--- src/rtl/mmult_result_collector.sv ---
// Captures mmult results into RES RAM, then replays them over AXI-Stream
// once all datapoints are done, with TLAST on the final beat.
module mmult_result_collector #(
    parameter int width          = 8,
    parameter int m              = 64,
    parameter int RES_depth_bits = 6
) (
    input  logic                      clk,
    input  logic                      reset,
    input  logic [width-1:0]          mmult_results,
    input  logic                      mmult_particular_datapoint_done,
    input  logic                      mmult_all_datapoints_done,
    output logic                      RES_write_en,
    output logic [RES_depth_bits-1:0] RES_write_address,
    output logic [width-1:0]          RES_write_data_in,
    output logic                      RES_read_en,
    output logic [RES_depth_bits-1:0] RES_read_address,
    input  logic [width-1:0]          RES_read_data,
    output logic [width-1:0]          M_AXIS_TDATA,
    output logic                      M_AXIS_TVALID,
    input  logic                      M_AXIS_TREADY,
    output logic                      M_AXIS_TLAST,
    output logic                      stream_done,
    output logic                      overflow
);

    // Counters carry one extra bit so a full RAM (count == m) is representable.
    localparam int CW = RES_depth_bits + 1;
    localparam logic [CW-1:0] M_CNT    = CW'(m);
    localparam logic [CW-1:0] CNT_ONE  = CW'(1);
    localparam logic [CW-1:0] CNT_ZERO = '0;

    typedef enum logic [2:0] {
        ST_COLLECT,
        ST_READ,
        ST_WAIT,
        ST_LOAD,
        ST_SEND
    } state_t;

    state_t                    state_q, state_d;
    logic [CW-1:0]             count_q, count_d;
    logic [CW-1:0]             idx_q, idx_d;
    logic [CW-1:0]             total_q, total_d;
    logic                      all_prev_q, all_prev_d;
    logic                      wr_en_q, wr_en_d;
    logic [RES_depth_bits-1:0] wr_addr_q, wr_addr_d;
    logic [width-1:0]          wr_data_q, wr_data_d;
    logic                      rd_en_q, rd_en_d;
    logic [RES_depth_bits-1:0] rd_addr_q, rd_addr_d;
    logic [width-1:0]          tdata_q, tdata_d;
    logic                      tvalid_q, tvalid_d;
    logic                      tlast_q, tlast_d;
    logic                      done_q, done_d;
    logic                      overflow_q, overflow_d;

    logic                      start_edge;
    logic                      capture;
    logic [CW-1:0]             total_new;

    always_comb begin
        state_d    = state_q;
        count_d    = count_q;
        idx_d      = idx_q;
        total_d    = total_q;
        all_prev_d = mmult_all_datapoints_done;
        wr_en_d    = 1'b0;
        wr_addr_d  = wr_addr_q;
        wr_data_d  = wr_data_q;
        rd_en_d    = rd_en_q;
        rd_addr_d  = rd_addr_q;
        tdata_d    = tdata_q;
        tvalid_d   = tvalid_q;
        tlast_d    = tlast_q;
        done_d     = 1'b0;
        overflow_d = overflow_q;

        start_edge = mmult_all_datapoints_done & ~all_prev_q;
        capture    = mmult_particular_datapoint_done && (state_q == ST_COLLECT)
                     && (count_q < M_CNT);
        // A strobe landing on the start edge still belongs to this frame.
        total_new  = capture ? (count_q + CNT_ONE) : count_q;

        // Any strobe that cannot be stored (RAM full or busy streaming) is an error.
        if (mmult_particular_datapoint_done && !capture) begin
            overflow_d = 1'b1;
        end

        case (state_q)
            ST_COLLECT: begin
                if (capture) begin
                    wr_en_d   = 1'b1;
                    wr_addr_d = count_q[RES_depth_bits-1:0];
                    wr_data_d = mmult_results;
                    count_d   = count_q + CNT_ONE;
                end
                if (start_edge) begin
                    total_d = total_new;
                    idx_d   = CNT_ZERO;
                    if (total_new == CNT_ZERO) begin
                        done_d = 1'b1;
                    end else begin
                        state_d = ST_READ;
                    end
                end
            end
            ST_READ: begin
                rd_en_d   = 1'b1;
                rd_addr_d = idx_q[RES_depth_bits-1:0];
                state_d   = ST_WAIT;
            end
            ST_WAIT: begin
                state_d = ST_LOAD;
            end
            ST_LOAD: begin
                tdata_d  = RES_read_data;
                tvalid_d = 1'b1;
                tlast_d  = (idx_q == (total_q - CNT_ONE));
                state_d  = ST_SEND;
            end
            ST_SEND: begin
                if (M_AXIS_TREADY) begin
                    tvalid_d = 1'b0;
                    tlast_d  = 1'b0;
                    if (tlast_q) begin
                        done_d  = 1'b1;
                        count_d = CNT_ZERO;
                        rd_en_d = 1'b0;
                        state_d = ST_COLLECT;
                    end else begin
                        idx_d   = idx_q + CNT_ONE;
                        state_d = ST_READ;
                    end
                end
            end
            default: begin
                state_d = ST_COLLECT;
            end
        endcase
    end

    always_ff @(posedge clk or posedge reset) begin
        if (reset) begin
            state_q    <= ST_COLLECT;
            count_q    <= '0;
            idx_q      <= '0;
            total_q    <= '0;
            all_prev_q <= 1'b0;
            wr_en_q    <= 1'b0;
            wr_addr_q  <= '0;
            wr_data_q  <= '0;
            rd_en_q    <= 1'b0;
            rd_addr_q  <= '0;
            tdata_q    <= '0;
            tvalid_q   <= 1'b0;
            tlast_q    <= 1'b0;
            done_q     <= 1'b0;
            overflow_q <= 1'b0;
        end else begin
            state_q    <= state_d;
            count_q    <= count_d;
            idx_q      <= idx_d;
            total_q    <= total_d;
            all_prev_q <= all_prev_d;
            wr_en_q    <= wr_en_d;
            wr_addr_q  <= wr_addr_d;
            wr_data_q  <= wr_data_d;
            rd_en_q    <= rd_en_d;
            rd_addr_q  <= rd_addr_d;
            tdata_q    <= tdata_d;
            tvalid_q   <= tvalid_d;
            tlast_q    <= tlast_d;
            done_q     <= done_d;
            overflow_q <= overflow_d;
        end
    end

    assign RES_write_en      = wr_en_q;
    assign RES_write_address = wr_addr_q;
    assign RES_write_data_in = wr_data_q;
    assign RES_read_en       = rd_en_q;
    assign RES_read_address  = rd_addr_q;
    assign M_AXIS_TDATA      = tdata_q;
    assign M_AXIS_TVALID     = tvalid_q;
    assign M_AXIS_TLAST      = tlast_q;
    assign stream_done       = done_q;
    assign overflow          = overflow_q;

endmodule

--- config.mk ---
export PLATFORM = ihp-sg13g2
export DESIGN_NAME = mmult_result_collector
export DESIGN_NICKNAME = d
export VERILOG_FILES = /design/src/rtl/mmult_result_collector.sv
export SDC_FILE = /design/constraint.sdc
export NUM_CORES = 1
export LEC_CHECK = 0
export BUFFER_PORTS_ARGS = -buffer_cell sg13g2_buf_1
export CAP_MARGIN = 20
export CORE_MARGIN = 20
export CORE_UTILIZATION = 55
export CTS_BUF_LIST = sg13g2_buf_16
export DETAILED_ROUTE_END_ITERATION = 8
export PLACE_DENSITY = 0.81
export SETUP_SLACK_MARGIN = 0.2
export SYNTH_ARGS = -nofsm -noshare
export SYNTH_HDL_FRONTEND = slang
export SYNTH_SLANG_ARGS = --single-unit
--- constraint.sdc ---
create_clock -name clk -period 1.9 [get_ports clk]
set_input_delay 0.19 -clock clk [delete_from_list [all_inputs] [get_ports clk]]
set_output_delay 0.19 -clock clk [all_outputs]
set_load 0.005 [all_outputs]
==> results of run 1 <==
==> power by group through the flow <==
stage          clock network (mW)  registers [mW]  logic (mW)
6_report                     1.74            2.34       0.951
5_1_grt                      1.81            2.37        1.06
3_3_place_gp                    0            2.34       0.923
4_1_cts                      1.76            2.34       0.963
3_5_place_dp                    0            2.35       0.949
2_1_floorplan                   0            2.32       0.700
==> layout make-up <==
type	count	area [um^2]
timing repair buffer	72	524
inverter	8	49.0
multi-input combinational	163	1850
fill	371	2420
clock buffer	17	771
clock inverter	5	27.2
sequential	59	2890
==> registers in the layout (all words and copies together), names as in the netlist <==
| name | cells |
|---|---|
| overflow | 1 |
| count_q | 7 |
| RES_read_en | 1 |
| M_AXIS_TVALID | 1 |
| RES_write_en | 1 |
| RES_write_data_in | 8 |
| RES_read_address | 6 |
| idx_q | 7 |
| RES_write_address | 6 |
| total_q | 7 |
| stream_done | 1 |
| M_AXIS_TLAST | 1 |
| M_AXIS_TDATA | 8 |
| state_q | 3 |
| all_prev_q | 1 |
==> cells in the mapped netlist (all sizes together) <==
cell type	n	area, um^2
or2	2	18.1
nand3	6	54.4
a22oi	3	32.5
nor2	16	116
inv	8	49.0
a21o	2	25.4
nor2b	3	27.2
a21oi	10	90.7
nand3b	4	50.8
xnor2	11	160
nor3	6	61.7
nor4	2	21.8
xor2	9	131
nand4	2	21.8
dfrbpq	59	2890
and3	3	38.1
o21ai	25	227
and2	1	9.07
and4	2	29.0
mux2	28	508
nand2b	8	72.6
buf	7	98.0
nand2	20	156
==> cell families (layout without fill, tap and decap cells) <==
| logic type | Yosys count | count (layout) |
|---|---|---|
| and+or+nand+nor | 75 | 75 |
| DFF | 59 | 59 |
| AOI/OAI and AO/OA | 40 | 40 |
| muxes | 28 | 28 |
| xor gates and xnor gates | 20 | 20 |
| buffers and inverters | 15 | 102 |
==> worst register-to-register path: stages, from the launching register on <==
cell and delay (ps):
dfrbpq_1 260, and2_1 170, and4_1 250, and3_2 200, a21oi_1 110, o21ai_1 100
==> stage by stage <==
| step | instances | power, mW | worst slack, ps | util | hold WS, ps |
|---|---|---|---|---|---|
| final | 324 | 5.04 | 692 | 0.716 | 84.8 |
| after global routing | 324 | 5.25 | 592 | 0.716 | 69.5 |
| after CTS | 324 | 5.07 | 704 | 0.716 | 75.6 |
| after detailed placement | 302 | 3.30 | 684 | 0.623 | 273 |
| after global placement | 302 | 3.26 | 687 | 0.623 | 272 |
| after floorplan | 237 | 3.02 | 467 | - | 222 |
==> per-layer routing <==
layer,track usage,routed length [um],up-vias
Metal3,0.0973,3450,38
Metal1,-,-,1039
Metal2,0.191,4740,881
Metal5,0,0,-
Metal4,0,146,0
==> final timing paths <==
kind                            depth (start not counted)                 startpoint                   to  slack [ps]
worst max-delay path                                    5                 count_q[0]           total_q[6]         690
worst min-delay path                                    1  mmult_all_datapoints_done           all_prev_q          80
worst max register to register                          5                 count_q[0]           total_q[6]         690
worst min register to register                          2        RES_read_address[0]  RES_read_address[0]         280
max in group asynchronous                               4                      reset  RES_read_address[4]        1070
min in group asynchronous                               2                      reset      M_AXIS_TDATA[2]         330
==> results.yml, run 1 <==
cts:
  clk_pin_slew_ps: 20
  cts-root-buf: "buf_16"
  cts_buffer_depth: 2
  cts_setup_buffers: 0
  htreeDepth: 4
  cts.sink_count: 59
  cts_hold_buf: 0
  cts_tree: "done"
  worstSkewPairLatency_ps: 210
  cts_resized: 0
  cts-buffers-inserted: 17
power:
  power_leakage_nw: 199
  power.density_nw_per_um2: 824
  p_sw_mw: 1.10
  ir_worst_vdd_uv: 6420
  power.internal_mw: 3.94
  power_frac_clock: 0.346
  p_seq_frac: 0.465
  swShare: 0.218
  combPwrFrac: 0.189
floorplan:
  initial_core_util: 0.573
  fp.dieW_um: 134
  design.die.area_um2: 18000
  n_tap_cell: 0
  row_count: 24
  core_area_um2: 8530
  io_pins: 55
  die_height_um: 134
synth:
  synth_comb_area_leader: "simple AND/OR/NAND/NOR gates"
  syn-cell-area_um2: 4890
  syn_inst: 237
  synth_seq_area_share: 0.591
  synth.avg_cell_area_um2: 20.6
  ys_warn_count: 1
  ys_ff_latch: 59
  synth_xor_area_frac: 0.0594
  synth_simple_gate_area_frac: 0.138
  synth_mux_area_frac: 0.104
  ys_types: 29
  synth_nets: 258
  synth_compound_area_frac: 0.0768
timing:
  setup_viol: 0
  finalHoldViolCount: 0
  max_clock_freq_ghz: 0.828
  rsz0062_at_grt: "false"
  finalCriticalPeriod_ps: 1210
  finalCritPeriodShare: 0.636
  slew_headroom: 0.869
  final.setup.tns_ps: 0
  drv_fanout: 1
  final_max_slew_viol_count: 0
  clock-skew-final_ps: 5.12
  tightest_slew_ps: 327
status:
  status: "finished with violations"
  violations: "fanout limit"
placed_design:
  place.gp.congestion: 0.491
  place_hpwl_mm: 6.20
  port_buffers: 54
  place_area_um2: 5310
final_layout:
  postLayoutCellArea_um2: 6110
  most-common-layout-cells: "71 x buf_1, 59 x dfrbpq_1, 28 x mux2_1"
  final_common_cell: "buf_1"
  diodes: 0
  area_delta_synth_final_pct: 25.1
  nets: 342
  drive_gt1_frac: 0.0741
setup_path:
  worstSetupPathType: "reg2reg"
  cp_slowest_stage_delay_ps: 260
  critPathLaunchType: "flop"
  cp_data_arrival_time_ps: 1290
  cp_num_buf_inv: 0
  crit_path_end_kind: "flop"
  path_max_fanout: 7
  cp_cell_sequence: "and2_1 > and4_1 > and3_2 > a21oi_1 > o21ai_1"
  slowest_stage: "dfrbpq_1"
  required_ps: 1980
  critPathTopFamily: "simple AND/OR/NAND/NOR gates"
flow_run:
  drv_cap: 0
global_routing:
  gr-total-overflow: 0
  grt_pass1_vias: 2013
  grt_usage: 0.0691
  grt_pass1_wl_mm: 13.3
  grt_max_degree: 17
  antenna_found_initial: 0
routing:
  num_vias: 1958
  via_per_inst: 6.04
  wl_per_cell_um: 25.7
  drc: 0
  ant_nets: 0
  first_pass_iters: 4
  drt_iter0_drc: 106
  drt-total-wl_mm: 8.33
min_path:
  hold_path.class: "in2reg"
Power figures use the tool's default switching activity.
==> inputs of run 2 (changes only) <==
ABC_AREA = 1   (was default)
PLACE_DENSITY = 0.82   (was 0.81)
clock period = 1.3 ns   (was 1.9 ns; I/O delays follow)
==> run 2 against run 1 <==
The run still ends with fanout limit unresolved; die area is 1.1% lower; worst hold slack got worse by 58 ps; critical path depth increased by 4; sequential cell count stayed put; global-route usage increased by 1.1 points; combinational power grew 140%; register-to-register slack lost 630 ps; maximum frequency is 2.5% lower; design area is 7.6% higher; via count increased by 28%; cell count rose by 20%; core utilization increased by 6.2 points.
==> results.yml, run 2 <==
status:
  status: "finished with violations"
  violations: "fanout limit"
cts:
  cts-root-buf: "buf_16"
  cts_hold_buf: 0
  htreeDepth: 4
  cts-buffers-inserted: 17
  cts.sink_count: 59
  clk_pin_slew_ps: 20
  cts_buffer_depth: 2
  cts_tree: "done"
  worstSkewPairLatency_ps: 210
synth:
  syn_inst: 267
  yosys.area.top_type: "dfrbpq_1"
  synth_seq_area_share: 0.601
  syn-cell-area_um2: 4810
  synth_nets: 288
  synthFlopType: "dfrbpq_1"
  synth_top_area_share: 0.601
  ys_types: 25
  synth.most_common_cell: "dfrbpq_1"
  synth.avg_cell_area_um2: 18.0
  synth_common_cells: "59 x dfrbpq_1, 49 x nand2_1, 31 x inv_1"
  ys_warn_count: 1
  yosys-top-cells-area: "dfrbpq_1 60%, nand2_1 7.4%, mux2_1 7.2%"
  ys_ff_latch: 59
power:
  total_power_mw: 8.46
  power.density_nw_per_um2: 1290
  p_seq_frac: 0.424
  p_sw_mw: 2.21
  swShare: 0.261
  power.internal_mw: 6.26
  ir_worst_vdd_uv: 10700
  combPwrFrac: 0.270
  power_leakage_nw: 178
  power_frac_clock: 0.306
timing:
  max_clock_freq_ghz: 0.807
  clock-skew-final_ps: 4.81
  holdWs_ps: 26.8
  finalCriticalPeriod_ps: 1240
  finalCritPeriodShare: 0.953
  layout_setup_ws_ps: 60.9
  final_max_slew_viol_count: 0
  slew_headroom: 0.891
  tightest_slew_ps: 274
  setup_viol: 0
  rsz0062_at_grt: "true"
  finalHoldViolCount: 0
  drv_fanout: 1
final_layout:
  diodes: 0
  nets: 407
  final_common_cell: "buf_1"
  most-common-layout-cells: "86 x buf_1, 56 x dfrbpq_1, 45 x nand2_1"
  drive_gt1_frac: 0.188
  area_delta_synth_final_pct: 36.8
routing:
  drt_iter0_drc: 252
  ant_nets: 0
  via_per_inst: 6.43
  drc: 0
  drt-total-wl_mm: 11.3
  first_pass_iters: 4
  num_vias: 2501
  wl_per_cell_um: 29.1
floorplan:
  row_count: 24
  core_area_um2: 8450
  n_tap_cell: 0
  design.die.area_um2: 17800
  io_pins: 55
  fp.dieW_um: 134
  die_height_um: 134
  initial_core_util: 0.569
min_path:
  whs_endpoint: "all_prev_q"
  hold_start: "mmult_all_datapoints_done"
  hold_path_depth: 1
  hold_path.class: "in2reg"
setup_path:
  crit_path_end_kind: "flop"
  cp_data_arrival_time_ps: 1330
  required_ps: 1390
  r2r_end: "state_q[0]"
  worstSetupPathType: "reg2reg"
  reg2reg_depth: 9
  reg2reg_slack_ps: 60
  crit_start: "state_q[0]"
  r2r-start: "state_q[0]"
  critPathLaunchType: "flop"
  path_max_fanout: 3
placed_design:
  place.gp.congestion: 0.501
  place_hpwl_mm: 6.68
  port_buffers: 54
  dp_slack_ps: 61.7
global_routing:
  grt_pass1_vias: 2273
  gr-total-overflow: 0
  grt_max_degree: 17
  grt_usage: 0.0797
  antenna_found_initial: 0
  grt_pass1_wl_mm: 15.5
flow_run:
  drv_cap: 0
run 2: stage by stage:
step	util	cell area, um^2	cells	setup TNS [ps]
5_1_grt	0.778	6580	389	-80.2
3_3_place_gp	0.634	5360	340	0
2_1_floorplan	-	4810	267	0
6_report	0.778	6580	389	0
4_1_cts	0.750	6340	378	0
3_5_place_dp	0.634	5360	340	0
run 2: logic make-up (layout without fill, tap and decap cells):
| logic type | count (synthesis) | count (layout) | share of synthesized area |
|---|---|---|---|
| flops | 59 | 59 | 0.601 |
| buf+inv | 37 | 159 | 0.0464 |
| compound gates | 38 | 38 | 0.0736 |
| xor+xnor | 9 | 9 | 0.0272 |
| simple gates | 105 | 105 | 0.180 |
| mux | 19 | 19 | 0.0717 |
run 2: final cells by class:
cell class	instances	area (um^2)
fillers	309	1870
multi-input cells	171	1810
clock inverters	5	27.2
flip-flops and latches	59	2900
clock buffers	17	771
repair buffers	106	871
inverters	31	196
run 2: worst max path at each step:
stage | to | slack, ps | cells past startpoint
global placement | state_q[0] | 110 | 10
floorplan | count_q[6] | 210 | 7
CTS | state_q[0] | 150 | 10
global route | total_q[6] | -40 | 8
finish | state_q[0] | 60 | 9
detailed placement | idx_q[6] | 60 | 8
run 2: metal layers:
layer	track usage	up-vias	wire length, um	part of all wire
Metal5	0	-	0	0
Metal4	0	0	1150	0.10
Metal3	0.108	172	4140	0.37
Metal2	0.228	1163	6050	0.53
Metal1	-	1166	-	-
run 2: critical path: stages (launching register included):
cell	delay, ps
dfrbpq_2	200
nor3_2	140
nand3_1	110
buf_4	110
buf_1	70
xnor2_1	120
nor2_2	60
nand3_1	140
nor2b_1	100
nor3_1	60
run 2: power by group through the flow:
stage                     clock, mW  combinational [mW]  sequential, mW
final                          2.59                2.28            3.59
after global routing           2.68                2.47            3.63
after CTS                      2.57                1.86            3.56
after detailed placement          0                1.67            3.57
after global placement            0                1.62            3.54
after floorplan                   0                1.07            3.53
run 2: repair_timing:
item                                    CTS  global route
gates cloned                              0             0
endpoints found under the setup margin   31            36
pin swaps                                13            16
resized for setup                        15            32
setup buffers                            16            11
==> inputs of run 3 (changes only) <==
ABC_AREA = 0   (was 1)
PLACE_DENSITY = 0.81   (was 0.82)
==> run 3 against run 2 <==
The run still ends with fanout limit unresolved; cell count decreased by 14%; maximum frequency increased by 14%; register-to-register slack improved by 150 ps; clock power decreased by 2%; core utilization decreased by 4.7 points; critical path type unchanged; largest cell class unchanged.
==> results.yml, run 3 (synthesis gave the netlist of run 1 again) <==
power:
  total_power_mw: 7.48
  power.density_nw_per_um2: 1200
  ir_worst_vdd_uv: 10200
  power_leakage_nw: 196
timing:
  layout_setup_ws_ps: 212
  final_max_slew_viol_count: 0
  drv_fanout: 1
  finalHoldViolCount: 0
  setup_viol: 0
  finalCriticalPeriod_ps: 1090
  finalCritPeriodShare: 0.837
  final.setup.tns_ps: 0
  rsz0062_at_grt: "true"
  max_clock_freq_ghz: 0.919
  slew_headroom: 0.892
  tightest_slew_ps: 272
  clock-skew-final_ps: 6.50
final_layout:
  most-common-layout-cells: "77 x buf_1, 54 x dfrbpq_1, 28 x mux2_1"
  drive_gt1_frac: 0.122
  nets: 353
  area_delta_synth_final_pct: 27.7
  final_common_cell: "buf_1"
  diodes: 0
routing:
  wl_per_cell_um: 26.2
  ant_nets: 0
  via_per_inst: 5.96
  first_pass_iters: 5
  num_vias: 1998
  drc: 0
  drt_iter0_drc: 98
  drt-total-wl_mm: 8.79
floorplan:
  io_pins: 55
  row_count: 24
  n_tap_cell: 0
  fp.dieW_um: 134
  initial_core_util: 0.573
  core_area_um2: 8530
  die_height_um: 134
  design.die.area_um2: 18000
setup_path:
  cp_data_arrival_time_ps: 1160
  path_max_fanout: 8
  critPathLaunchType: "flop"
  worstSetupPathType: "reg2reg"
  required_ps: 1380
  crit_path_end_kind: "flop"
placed_design:
  place.gp.congestion: 0.482
  place_hpwl_mm: 6.56
  dp_slack_ps: 157
  port_buffers: 54
global_routing:
  gr-total-overflow: 0
  grt_pass1_wl_mm: 13.7
  grt_pass1_vias: 2068
  antenna_found_initial: 0
  grt_max_degree: 17
  grt_usage: 0.0711
min_path:
  hold_path.class: "in2reg"
cts:
  cts_tree: "done"
  cts.sink_count: 59
  cts-root-buf: "buf_16"
  worstSkewPairLatency_ps: 210
  cts_buffer_depth: 2
  htreeDepth: 4
  clk_pin_slew_ps: 20
  cts-buffers-inserted: 17
status:
  violations: "fanout limit"
  status: "finished with violations"
flow_run:
  drv_cap: 0
[run 3: cell types whose count changed in the layout (fill, tap and decap cells not counted), sizes merged, moves of 7 or more]
cell,previous run,this run
mux2,19,28
inv,36,13
xor2,2,9
nor2,24,16
nand2,49,20
buf,123,100
[run 3: worst paths after layout]
kind,start,end,cells past startpoint,slack [ps]
worst max-delay path,state_q[0],state_q[0],6,210
worst min-delay path,mmult_all_datapoints_done,all_prev_q,1,30
worst max register to register,state_q[0],state_q[0],6,210
worst min register to register,overflow,overflow,1,280
max in group asynchronous,reset,total_q[5],4,710
min in group asynchronous,reset,RES_write_data_in[6],2,160
[run 3: worst max-delay path: stages, from the launching register on]
cell and delay, ps:
dfrbpq_2 210, nor3_2 170, nand2_2 100, buf_1 180
nand3_1 110, a21oi_1 90, o21ai_1 90
[run 3: layout make-up]
type | instances | area (um^2)
clock buffer | 17 | 771
clock inverter | 5 | 27.2
fill | 351 | 2290
inverter | 8 | 50.8
multi-input combinational | 163 | 1880
sequential | 59 | 2900
timing repair buffer | 83 | 613
[run 3: through the flow]
stage,hold slack (ps),utilization,instance area [um^2],std cells
CTS,21.4,0.721,6150,328
global placement,236,0.627,5350,306
global route,20.6,0.732,6240,335
finish,32.6,0.732,6240,335
floorplan,162,-,4890,237
detailed placement,245,0.627,5350,306
[run 3: metal layers]
layer	up-vias	GRT usage	wire length, um
Metal1	1058	-	-
Metal3	37	0.102	3630
Metal2	903	0.194	4970
Metal5	-	0	0
Metal4	0	0	196
[run 3: timing repair]
item	in CTS	in global routing
pin swaps	0	3
hold buffers	0	0
resized for setup	4	9
cloned	0	0
endpoints found under the setup margin	5	36
setup buffers	0	7
[run 3: report_power, final]
| group | switching (mW) | total, mW | internal, mW |
|---|---|---|---|
| Combinational | 0.758 | 1.49 | 0.734 |
| Sequential | 0.243 | 3.43 | 3.19 |
| Clock | 0.660 | 2.55 | 1.89 |
| Total | 1.66 | 7.48 | 5.82 |
